### src/rtl/fpu_norm_arbiter.sv
// Two-requester normalisation stage: round-robin arbiter in front of one
// 24-bit leading-zero counter and one left shifter, two pipeline stages.
//
// Handshake: a transfer happens on a rising clk edge where valid and ready
// are both 1. Valids never depend on readies; req_ready may depend
// combinationally on req_valid, out_ready, flush and reset_n.
module fpu_norm_arbiter #(
    parameter int EXP_WIDTH = 10,
    parameter int TAG_WIDTH = 4
) (
    input  logic                 clk,
    input  logic                 reset_n,
    input  logic                 flush,
    input  logic [1:0]           req_valid,
    output logic [1:0]           req_ready,
    input  logic [23:0]          req_mant_0,
    input  logic [23:0]          req_mant_1,
    input  logic [EXP_WIDTH-1:0] req_exp_0,
    input  logic [EXP_WIDTH-1:0] req_exp_1,
    input  logic [TAG_WIDTH-1:0] req_tag_0,
    input  logic [TAG_WIDTH-1:0] req_tag_1,
    output logic                 out_valid,
    input  logic                 out_ready,
    output logic [23:0]          out_mant,
    output logic [EXP_WIDTH-1:0] out_exp,
    output logic                 out_zero,
    output logic                 out_denorm,
    output logic                 out_src,
    output logic [TAG_WIDTH-1:0] out_tag
);

    localparam int EW1 = EXP_WIDTH + 1;

    // S1 registers: granted request plus its LZC result
    logic                 s1_valid;
    logic [23:0]          s1_mant;
    logic [EXP_WIDTH-1:0] s1_exp;
    logic [TAG_WIDTH-1:0] s1_tag;
    logic                 s1_src;
    logic [4:0]           s1_lz;
    logic                 s1_zero;

    // Round-robin state: index of the requester granted most recently
    logic                 last_grant;

    logic                 s2_load;
    logic                 s1_load;
    logic                 can_grant;
    logic [1:0]           grant;

    logic                 sel_src;
    logic [23:0]          sel_mant;
    logic [EXP_WIDTH-1:0] sel_exp;
    logic [TAG_WIDTH-1:0] sel_tag;
    logic [4:0]           sel_lz;
    logic                 sel_zero;

    logic [23:0]          n_mant;
    logic [EXP_WIDTH-1:0] n_exp;
    logic                 n_zero;
    logic                 n_denorm;
    logic [EW1-1:0]       e_ext;
    logic [EW1-1:0]       lz_ext;
    logic [4:0]           shamt;

    assign s2_load   = !out_valid || out_ready;
    assign s1_load   = !s1_valid || s2_load;
    assign can_grant = s1_load && !flush && reset_n;
    assign req_ready = grant;

    // Arbitration: single requester wins outright, a conflict goes to the one not granted last
    always_comb begin
        grant = 2'b00;
        if (can_grant) begin
            case (req_valid)
                2'b01:   grant = 2'b01;
                2'b10:   grant = 2'b10;
                2'b11:   grant = last_grant ? 2'b01 : 2'b10;
                default: grant = 2'b00;
            endcase
        end
    end

    assign sel_src  = grant[1];
    assign sel_mant = sel_src ? req_mant_1 : req_mant_0;
    assign sel_exp  = sel_src ? req_exp_1  : req_exp_0;
    assign sel_tag  = sel_src ? req_tag_1  : req_tag_0;
    assign sel_zero = (sel_mant == 24'd0);

    // Leading-zero count of the granted mantissa; the highest set bit is written last
    always_comb begin
        sel_lz = 5'd0;
        for (int i = 0; i < 24; i++) begin
            if (sel_mant[i]) sel_lz = 5'(23 - i);
        end
    end

    // S1 register and last-grant update on an accepted handshake
    always_ff @(posedge clk) begin
        if (!reset_n) begin
            s1_valid   <= 1'b0;
            s1_mant    <= '0;
            s1_exp     <= '0;
            s1_tag     <= '0;
            s1_src     <= 1'b0;
            s1_lz      <= '0;
            s1_zero    <= 1'b0;
            last_grant <= 1'b1;
        end else if (flush) begin
            s1_valid <= 1'b0;
        end else if (s1_load) begin
            s1_valid <= |grant;
            if (|grant) begin
                s1_mant    <= sel_mant;
                s1_exp     <= sel_exp;
                s1_tag     <= sel_tag;
                s1_src     <= sel_src;
                s1_lz      <= sel_lz;
                s1_zero    <= sel_zero;
                last_grant <= sel_src;
            end
        end
    end

    assign e_ext  = EW1'(s1_exp);
    assign lz_ext = EW1'(s1_lz);

    // Normalise: full shift when the exponent can absorb it, otherwise clamp to subnormal
    always_comb begin
        n_mant   = '0;
        n_exp    = '0;
        n_zero   = 1'b0;
        n_denorm = 1'b0;
        shamt    = '0;
        if (s1_zero) begin
            n_zero = 1'b1;
        end else if (e_ext > lz_ext) begin
            n_mant = s1_mant << s1_lz;
            n_exp  = EXP_WIDTH'(e_ext - lz_ext);
        end else begin
            // Here E <= lz <= 23, so E-1 always fits in the shift amount
            shamt    = (s1_exp == '0) ? 5'd0 : 5'(s1_exp - 1'b1);
            n_mant   = s1_mant << shamt;
            n_denorm = 1'b1;
        end
    end

    // S2 register driving the outputs; data only moves when a valid result arrives
    always_ff @(posedge clk) begin
        if (!reset_n) begin
            out_valid  <= 1'b0;
            out_mant   <= '0;
            out_exp    <= '0;
            out_zero   <= 1'b0;
            out_denorm <= 1'b0;
            out_src    <= 1'b0;
            out_tag    <= '0;
        end else if (flush) begin
            out_valid <= 1'b0;
        end else if (s2_load) begin
            out_valid <= s1_valid;
            if (s1_valid) begin
                out_mant   <= n_mant;
                out_exp    <= n_exp;
                out_zero   <= n_zero;
                out_denorm <= n_denorm;
                out_src    <= s1_src;
                out_tag    <= s1_tag;
            end
        end
    end

endmodule

### config.mk
export PLATFORM = asap7
export DESIGN_NAME = fpu_norm_arbiter
export DESIGN_NICKNAME = d
export VERILOG_FILES = /design/src/rtl/fpu_norm_arbiter.sv
export SDC_FILE = /design/constraint.sdc
export NUM_CORES = 1
export LEC_CHECK = 0
export ABC_AREA = 1
export BUFFER_PORTS_ARGS = -buffer_cell BUFx4_ASAP7_75t_R
export CORE_MARGIN = 3
export CORE_UTILIZATION = 62
export CORNER = TC
export CTS_CLUSTER_SIZE = 30
export DETAILED_ROUTE_END_ITERATION = 7
export PLACE_DENSITY = 0.88
export SETUP_SLACK_MARGIN = 5.0
export SLEW_MARGIN = 20
export SYNTH_ARGS = -nofsm -noshare
export SYNTH_HDL_FRONTEND = slang
export SYNTH_SLANG_ARGS = --single-unit
export TNS_END_PERCENT = 50
### constraint.sdc
# times in ps, capacitances in fF
create_clock -name clk -period 1110 [get_ports clk]
set_clock_uncertainty 20 [all_clocks]
set_input_delay 55.5 -clock clk [delete_from_list [all_inputs] [get_ports clk]]
set_output_delay 55.5 -clock clk [all_outputs]
set_load 1 [all_outputs]
== Word level (Yosys, flattened, before mapping) ==
Cells that the tools add are included.

* Flip-flop bits (word level): 89
* Input port bits: 82
* Output and inout bits: 44
* Logic and storage cells: 76

* $add $sub $neg: 2
* Magnitude comparators: 1
* Eq/ne operators: 3
* Shift operators: 2
* Mux-type cells: 38
* Bitwise logic cells: 2
* Reductions and logical operators: 13

{| class="wikitable"
|+ Operators by type and width
! cell !! count
|-
| $mux W5 || 25
|-
| $mux W24 || 3
|-
| $shl A24 B5 Y24 || 2
|-
| $mux W10 || 3
|-
| $logic_not A24 Y1 || 1
|-
| $gt A10 B5 Y1 || 1
|-
| $logic_not A10 Y1 || 1
|-
| $sub A10 B5 Y10 || 1
|-
| $pmux W2 S3 || 1
|-
| $reduce_and A3 Y1 || 2
|-
| $sub A5 B1 Y5 const B || 1
|-
| $eq A2 B2 Y1 const B || 2
|-
| $mux W2 || 2
|-
| $mux W4 || 1
|-
| $reduce_or A2 Y1 || 2
|-
| $logic_not A1 Y1 || 3
|-
| $mux W1 || 3
|-
| $eq A2 B1 Y1 const B || 1
|-
| $logic_and A1 B1 Y1 || 2
|-
| $logic_or A1 B1 Y1 || 2
|-
| $not A1 Y1 || 2
|}

== Longest topological paths before layout ==
Gate-level depths: netlist (run 1).

* Word-level depth: 31
* Mapped depth: 22
* Depth with buffers taken out: 21

== Worst setup path before layout (run 1) ==
OpenSTA, ideal clock, no wires.

* Kind: register to register
* Start: reg s1_exp[1]
* End: reg out_mant[19]
* Setup time: 21.5 ps
* Arrival: 482.6 ps
* Required time: 1068.5 ps
* Path slack: 585.9 ps
* Cell stages (with the launch flop): 20
* Path buffers: 1
* Clock period less this slack: 524.1 ps
* Cells stage by stage: DFFHQNx1 INVx1 FAx1 FAx1 INVx1 NOR2x1 OA22x2 OAI21x1 AND2x4 OAI21x1 NAND2x2 BUFx6f NOR2x1 AO21x1 NAND2x1 AND3x1 NAND2x1 AO21x1 AO21x1 AOI21x1

* Word-level cells in the longest chain between the ends: 5
* Elaborated cells on any way between the ends: 7
* Classes of those cells: add/sub (1); order compare (1); shift (1); mux (3); reduce/logical (1)

{| class="wikitable"
|+ RTL lines
! element !! RTL line !! RTL
|-
| from (decl) || 37 || <nowiki>logic [EXP_WIDTH-1:0] s1_exp;</nowiki>
|-
| from (signal assigned) || 115 || <nowiki>s1_exp <= sel_exp;</nowiki>
|-
| $sub A5 B1 Y5 or $logic_not A10 Y1 (tied branches) || 142 || <nowiki>shamt = (s1_exp == '0) ? 5'd0 : 5'(s1_exp - 1'b1);</nowiki>
|-
| $mux W5 || 142 ||
|-
| $shl A24 B5 Y24 || 143 || <nowiki>n_mant = s1_mant << shamt;</nowiki>
|-
| $mux W24 (*) || 137 || <nowiki>end else if (e_ext > lz_ext) begin</nowiki>
|-
| $mux W24 (*) || 135 || <nowiki>if (s1_zero) begin</nowiki>
|-
| to (signal assigned) || 163 || <nowiki>out_mant <= n_mant;</nowiki>
|-
| to (decl) || 24 || <nowiki>output logic [23:0] out_mant,</nowiki>
|}

Mark *: on every way between the ends. The rest lies on a longest branch, timed or not.
A chain may end at the register's enable or synchronous reset.

== Worst setup path after layout (run 1) ==
* Start: reg s1_exp[1]
* End: reg out_mant[13]

Same word-level chain as after synthesis.

==> key figures, run 1 <==
STA
  • Peak Freq: 1457 MHz
  • Final Max Slew Viols: 0
  • Fin. Hold Viols: 0
  • Crit share post-route: 0.6183
  • Minimum clock period: 686.3 ps
  • PnR worst setup slack: 423.7 ps
  • Final setup TNS: 0 ps
  • Unrepaired setup endpoints after global routing: false
  • Actual slew at the worst max-slew pin: 200.6 ps
  • Slew margin rel.: 0.3731
  • # setup viols final: 0

Synthesis
  • Area contributors post-synth: DFFHQNx1 28%, OA21x2 9.3%, AO21x1 9.3%
  • Number of synthesized register bits: 89
  • Ys Warns: 1
  • Mean Syn Cell Area: 0.1092 µm²
  • Simple logic cell fraction of the synthesized area: 0.2501
  • Post-synthesis cell area: 92.80 µm²
  • Share of the synthesized area in the top cell type: 0.2797
  • Post-synthesis sequential area ratio: 0.2797
  • Main combinational cell family by area after synthesis: compound AO/OA/AOI/OAI gates
  • Netlist cell types: 33
  • XOR/XNOR share of the synthesized area: 0.01744
  • Area leader, netlist: DFFHQNx1
  • Compound-cell area share of the yosys netlist: 0.3373
  • Adder-Cell Fraction of Synth Area: 0.004399
  • Cells after Synth: 850
  • Syn Nets: 934

Worst setup path
  • Startpoint Class: flip-flop
  • Arr. time, crit path: 717 ps
  • CP max FO: 25
  • Crit. End Element: flip-flop
  • Crit path kind: reg -> reg
  • Critical Path RT: 1141 ps

Cells and area
  • Fraction of layout cells with a size suffix above 1: 0.3464
  • # nets final: 1026
  • Antenna Cells: 0
  • Non-Filler Instances: 1035
  • Area Growth Syn to Fin: 14.89%

Worst hold path
  • Min-Delay Path Class: in -> reg

Clock tree
  • CTS tree: built
  • Worst-Skew Late Latency: 68 ps
  • Worst-path clk slew: 30 ps
  • Worst-case clock buffer depth: 2
  • H-tree levels: 3
  • CTS Buf Count: 9
  • # resized after CTS: 0
  • CTS sink count: 89
  • Root Driver: BUFx4
  • Post-CTS setup buffers: 0

Job
  • Max-Cap Viols: 0

Route
  • DRT Pass-1 Iters: 4
  • Routed wire length: 2050 µm
  • Drt initial violations: 186
  • Via count: 6929
  • WL per Instance: 1.981 µm
  • DRC viols: 0
  • ANT nets after route: 0
  • Via density: 6.695

Pwr
  • Worst vdd rail ir drop: 0.7676 mV
  • Total power: 0.2866 mW
  • Leakage: 102.0 nW
  • PD cells: 2688 mW/mm²

Place
  • # port buffers: 125
  • RD Place Congestion: 0.5579
  • Detail Placement HPWL: 1684 µm
  • Worst slack at placement: 438.9 ps
  • Cell Count Post-Placement: 1017

Floorplanning
  • I/O pins: 126
  • Initial Utilization: 0.6401
  • Rows: 44
  • Core area: 145.0 µm²
  • Die Y: 18.23 µm
  • Die X: 18.23 µm
  • Die Area: 332.5 µm²

GRT
  • GR Util All Layers: 0.07566
  • Global-route wire length before repair: 3209 µm
  • Largest net degree at the start of global routing: 54
  • Vias in the first global route: 6380
  • Gr ovfl total: 0

Status
  • Status: complete, no violations
-- kinds of logic (layout without fill, tap and decap cells) --
family                     after synthesis  in the layout
AOI/OAI and AO/OA                      303            303
xor gates and xnor gates                10             10
adders and majority gates                2              2
buffers and inverters                  188            285
DFF                                     89             89
and+or+nand+nor                        258            258
-- timing repair --
| item | in CTS | in global routing |
|---|---|---|
| hold buffers | 1 | 1 |
| endpoints found under the setup margin | 0 | 0 |
| endpoints found under the hold margin | 1 | 1 |
-- state kept, by name (all words and copies together), names as in the netlist --
| signal | cells |
|---|---|
| out_tag | 4 |
| out_mant | 24 |
| out_denorm | 1 |
| s1_exp | 10 |
| out_exp | 10 |
| last_grant | 1 |
| s1_zero | 1 |
| s1_tag | 4 |
| s1_mant | 24 |
| out_valid | 1 |
| out_src | 1 |
| s1_lz | 5 |
| s1_valid | 1 |
| s1_src | 1 |
| out_zero | 1 |
-- critical path: stages (launching register included) --
cell and delay [ps]:
DFFHQNx1 72, INVx1 26, FAx1 39, FAx1 29
INVx1 20, NOR2x1 17, OA22x2 34, OAI21x1 13
AND2x4 29, INVx2 21, OR3x1 35, OAI21x1 44
INVx2 88, AND2x2 48, AO21x1 28, NAND2x1 13
AND2x2 29, NOR2x1 10, OR3x1 34, AOI21x1 13
-- cell usage after synthesis, drive strengths merged --
library cell,number
AOI211,1
NAND3,2
XNOR2,2
INV,138
DFFHQN,89
AND3,38
OAI21,44
OR2,2
AOI21,56
NOR3,3
OR4,1
NOR2,44
FA,2
XOR2,8
OA22,1
OR3,24
OR5,1
OA21,85
AO21,99
AND5,2
AND2,68
BUF,50
OA211,9
NAND2,73
AO32,8
-- power breakdown --
part | switching (mW) | total [mW] | internal, mW
Clock | 0.0353 | 0.0633 | 0.0280
Sequential | 0.00296 | 0.102 | 0.0991
Combinational | 0.0642 | 0.121 | 0.0569
Total | 0.102 | 0.287 | 0.184
-- layer usage --
metal	wire length (µm)	vias up	GRT usage	share of wire
M1	-	2952	-	-
M2	715	3581	0.1463	0.35
M3	903	329	0.1386	0.44
M4	343	65	0.06113	0.17
M5	88	2	0.02672	0.043
M6	0	0	0	0
M7	0	-	0	0
-- final cells by class --
class / count / area, µm²
Timing Repair Buffer: 131 / 13.25
Sequential cell: 89 / 25.95
Fill cell: 784 / 38.36
Clock buffer: 11 / 1.473
Multi-Input combinational cell: 573 / 56.56
Tap cell: 88 / 2.566
Inverter: 138 / 6.109
Clock inverter: 5 / 0.7144
-- through the flow --
stage,utilization,instance area (µm²),hold slack [ps]
after global routing,0.7354,106.6,0.2793
after CTS,0.7349,106.6,0.4419
after detailed placement,0.7193,104.3,34.82
final,0.7354,106.6,3.428
after floorplan,-,92.80,30.60
after global placement,0.7193,104.3,32.98
-- layout by cell type (no fill, tap or decap), types with 24 or more instances in the layout --
cell type  Yosys  routed
OAI21x1       44      44
AOI21x1       56      56
AND2x2        66      66
AND3x1        38      38
NAND2x1       72      72
INVx1        133     133
OA21x2        85      85
OR3x1         24      24
AO21x1        99      98
NOR2x1        44      44
DFFHQNx1      89      89
BUFx4          0     134
-- final timing paths --
kind	slack, ps	start	depth (start not counted)	endpoint
max	424	s1_exp[1]	19	out_mant[13]
min	3	flush	4	s1_valid
max reg2reg	424	s1_exp[1]	19	out_mant[13]
min reg2reg	32	s1_src	1	out_src
Power figures use the tool's default switching activity.
==> run 2: changes to the inputs <==
Settings changed: CORE_UTILIZATION 62 to 52, PLACE_DENSITY 0.88 to 0.79.
Clock period 1110 ps to 550 ps, I/O delays scaled along.
==> key figures, run 2 (synthesis results as in run 1) <==
Status
  • Status: complete, no violations

Clock tree
  • Worst-path clk slew: 28 ps (-2 ps)
  • CTS sink count: 89 (unchanged)
  • Root Driver: BUFx4
  • CTS Buf Count: 9 (unchanged)
  • CTS tree: built
  • Worst-case clock buffer depth: 2 (unchanged)
  • Worst-Skew Late Latency: 67 ps (about the same)
  • H-tree levels: 3 (unchanged)

Cells and area
  • Antenna Cells: 0 (unchanged)
  • Fraction of layout cells with a size suffix above 1: 0.4101 (+0.06378)
  • Commonest non-fill, non-tap cell in the layout: BUFx4
  • Reg area: 25.95 µm² (unchanged)
  • Most frequent cells in the layout: 134 x BUFx4, 133 x INVx1, 98 x AO21x1, 89 x DFFHQNx1, 85 x OA21x2
  • Regs by FF count: out_mant x24, s1_mant x24
  • Fillers: 917 (+17%)
  • # nets final: 1125 (+9.6%)
  • Area Growth Syn to Fin: 23.99%
  • Multi-input gate area: 56.63 µm² (+0.13%)

Route
  • Drt initial violations: 234 (+26%)
  • Routed wire length: 2229 µm (+8.7%)
  • DRC viols: 0 (unchanged)
  • WL per Instance: 1.952 µm (-1.5%)
  • Via density: 6.605 (-1.3%)
  • ANT nets after route: 0 (unchanged)
  • DRT Pass-1 Iters: 4 (unchanged)
  • Via count: 7543 (+8.9%)

STA
  • Crit share post-route: 0.9852 (+0.3669)
  • PnR worst setup slack: 8.137 ps (-415.6 ps)
  • Actual slew at the worst max-slew pin: 208.4 ps (+7.751 ps)
  • Unrepaired setup endpoints after global routing: true
  • Final Max Slew Viols: 0 (unchanged)
  • Peak Freq: 1845 MHz (+27%)
  • Slew margin rel.: 0.3489 (-0.02422)
  • # setup viols final: 0 (unchanged)
  • Fin. Hold Viols: 0 (unchanged)
  • Minimum clock period: 541.9 ps (-144.4 ps)

Floorplanning
  • Core area: 172.2 µm² (+19%)
  • I/O pins: 126 (unchanged)
  • Die X: 19.36 µm (+6.2%)
  • Rows: 48 (+9.1%)
  • Die Y: 19.36 µm (+6.2%)
  • Initial Utilization: 0.5390 (-0.1010)
  • Die Area: 374.8 µm² (+13%)

Worst setup path
  • Arr. time, crit path: 584 ps (-134 ps)
  • Crit. End Element: flip-flop
  • Crit path kind: reg -> reg
  • Critical Path RT: 592 ps (-549 ps)
  • Startpoint Class: flip-flop
  • CP max FO: 9 (-64%)
  • R2R depth: 21 (+2)

Worst hold path
  • Min-Delay Path Class: in -> reg
  • Hold Path Stages: 5 (+1)

GRT
  • Largest net degree at the start of global routing: 53 (-1.9%)
  • Gr ovfl total: 0 (unchanged)
  • Vias in the first global route: 6764 (+6.0%)
  • GR Util All Layers: 0.07139 (-0.004267)
  • Global-route wire length before repair: 3428 µm (+6.8%)

Place
  • # port buffers: 125 (unchanged)
  • Detail Placement HPWL: 1762 µm (+4.6%)
  • Worst slack at placement: -2.151 ps (-441.0 ps)
  • RD Place Congestion: 0.5770 (+3.4%)

Pwr
  • Leakage: 112.8 nW (+11%)
  • Worst vdd rail ir drop: 1.823 mV (+140%)
  • PD cells: 5330 mW/mm² (+98%)
  • Total power: 0.6133 mW (+110%)

Job
  • Max-Cap Viols: 0 (unchanged)
[run 2: layer usage]
layer	track usage	vias to the layer above	routed length (µm)
M7	0	-	0
M6	0	0	0
M5	0.01906	0	77
M4	0.06183	66	403
M3	0.1253	410	953
M2	0.1461	3918	795
M1	-	3149	-
[run 2: layout make-up]
| class | count | area share |
|---|---|---|
| multi-input cells | 573 | 0.4921 |
| clock inverters | 3 | 0.004688 |
| clock buffers | 13 | 0.01483 |
| repair buffers | 230 | 0.1853 |
| well taps | 96 | 0.02433 |
| inverters | 138 | 0.05322 |
| flip-flops and latches | 89 | 0.2255 |
[run 2: worst paths after layout]
kind / from / to / slack [ps]
max: s1_lz[0] / out_mant[23] / 8
min reg2reg: s1_tag[1] / out_tag[1] / 31
max reg2reg: s1_lz[0] / out_mant[23] / 8
min: req_mant_0[13] / s1_mant[13] / 5
[run 2: critical path: stages, from the launching register on]
cell and delay (ps):
DFFHQNx1 58, INVx1 18, NAND2x1 14, FAx1 37, FAx1 28, INVx1 20, NOR2x1 17, OA22x2 30
OAI21x1 12, AND2x4 28, OAI21x1 20, NAND2x2 27, BUFx3 35, BUFx3 27, AO21x1 28, NOR2x1 17
OA21x2 28, NOR2x1 9, OA21x2 24, OAI21x1 10, NAND2x1 14, AOI21x1 11
[run 2: repair_timing]
action	4_1_cts	5_1_grt
gates cloned	0	1
hold endpoints to repair	32	0
hold buffers	63	0
setup endpoints to repair	10	21
pin swaps	2	6
setup buffers	3	11
resized for setup	1	6
[run 2: through the flow]
stage / util / std cells / hold WS (ps) / setup TNS, ps / cell area (µm²)
4_1_cts: 0.6615 / 1130 / 2.408 / 0 / 113.9
6_report: 0.6684 / 1142 / 5.144 / 0 / 115.1
3_5_place_dp: 0.6198 / 1048 / 32.92 / -3.041 / 106.7
2_1_floorplan: - / 850 / 21.14 / 0 / 92.80
3_3_place_gp: 0.6198 / 1048 / 32.92 / 0 / 106.7
5_1_grt: 0.6684 / 1142 / 1.351 / -72.64 / 115.1
[run 2: power by group]
group / internal (mW) / switching (mW)
registers: 0.200 / 0.00567
logic: 0.137 / 0.139
clock network: 0.0625 / 0.0694
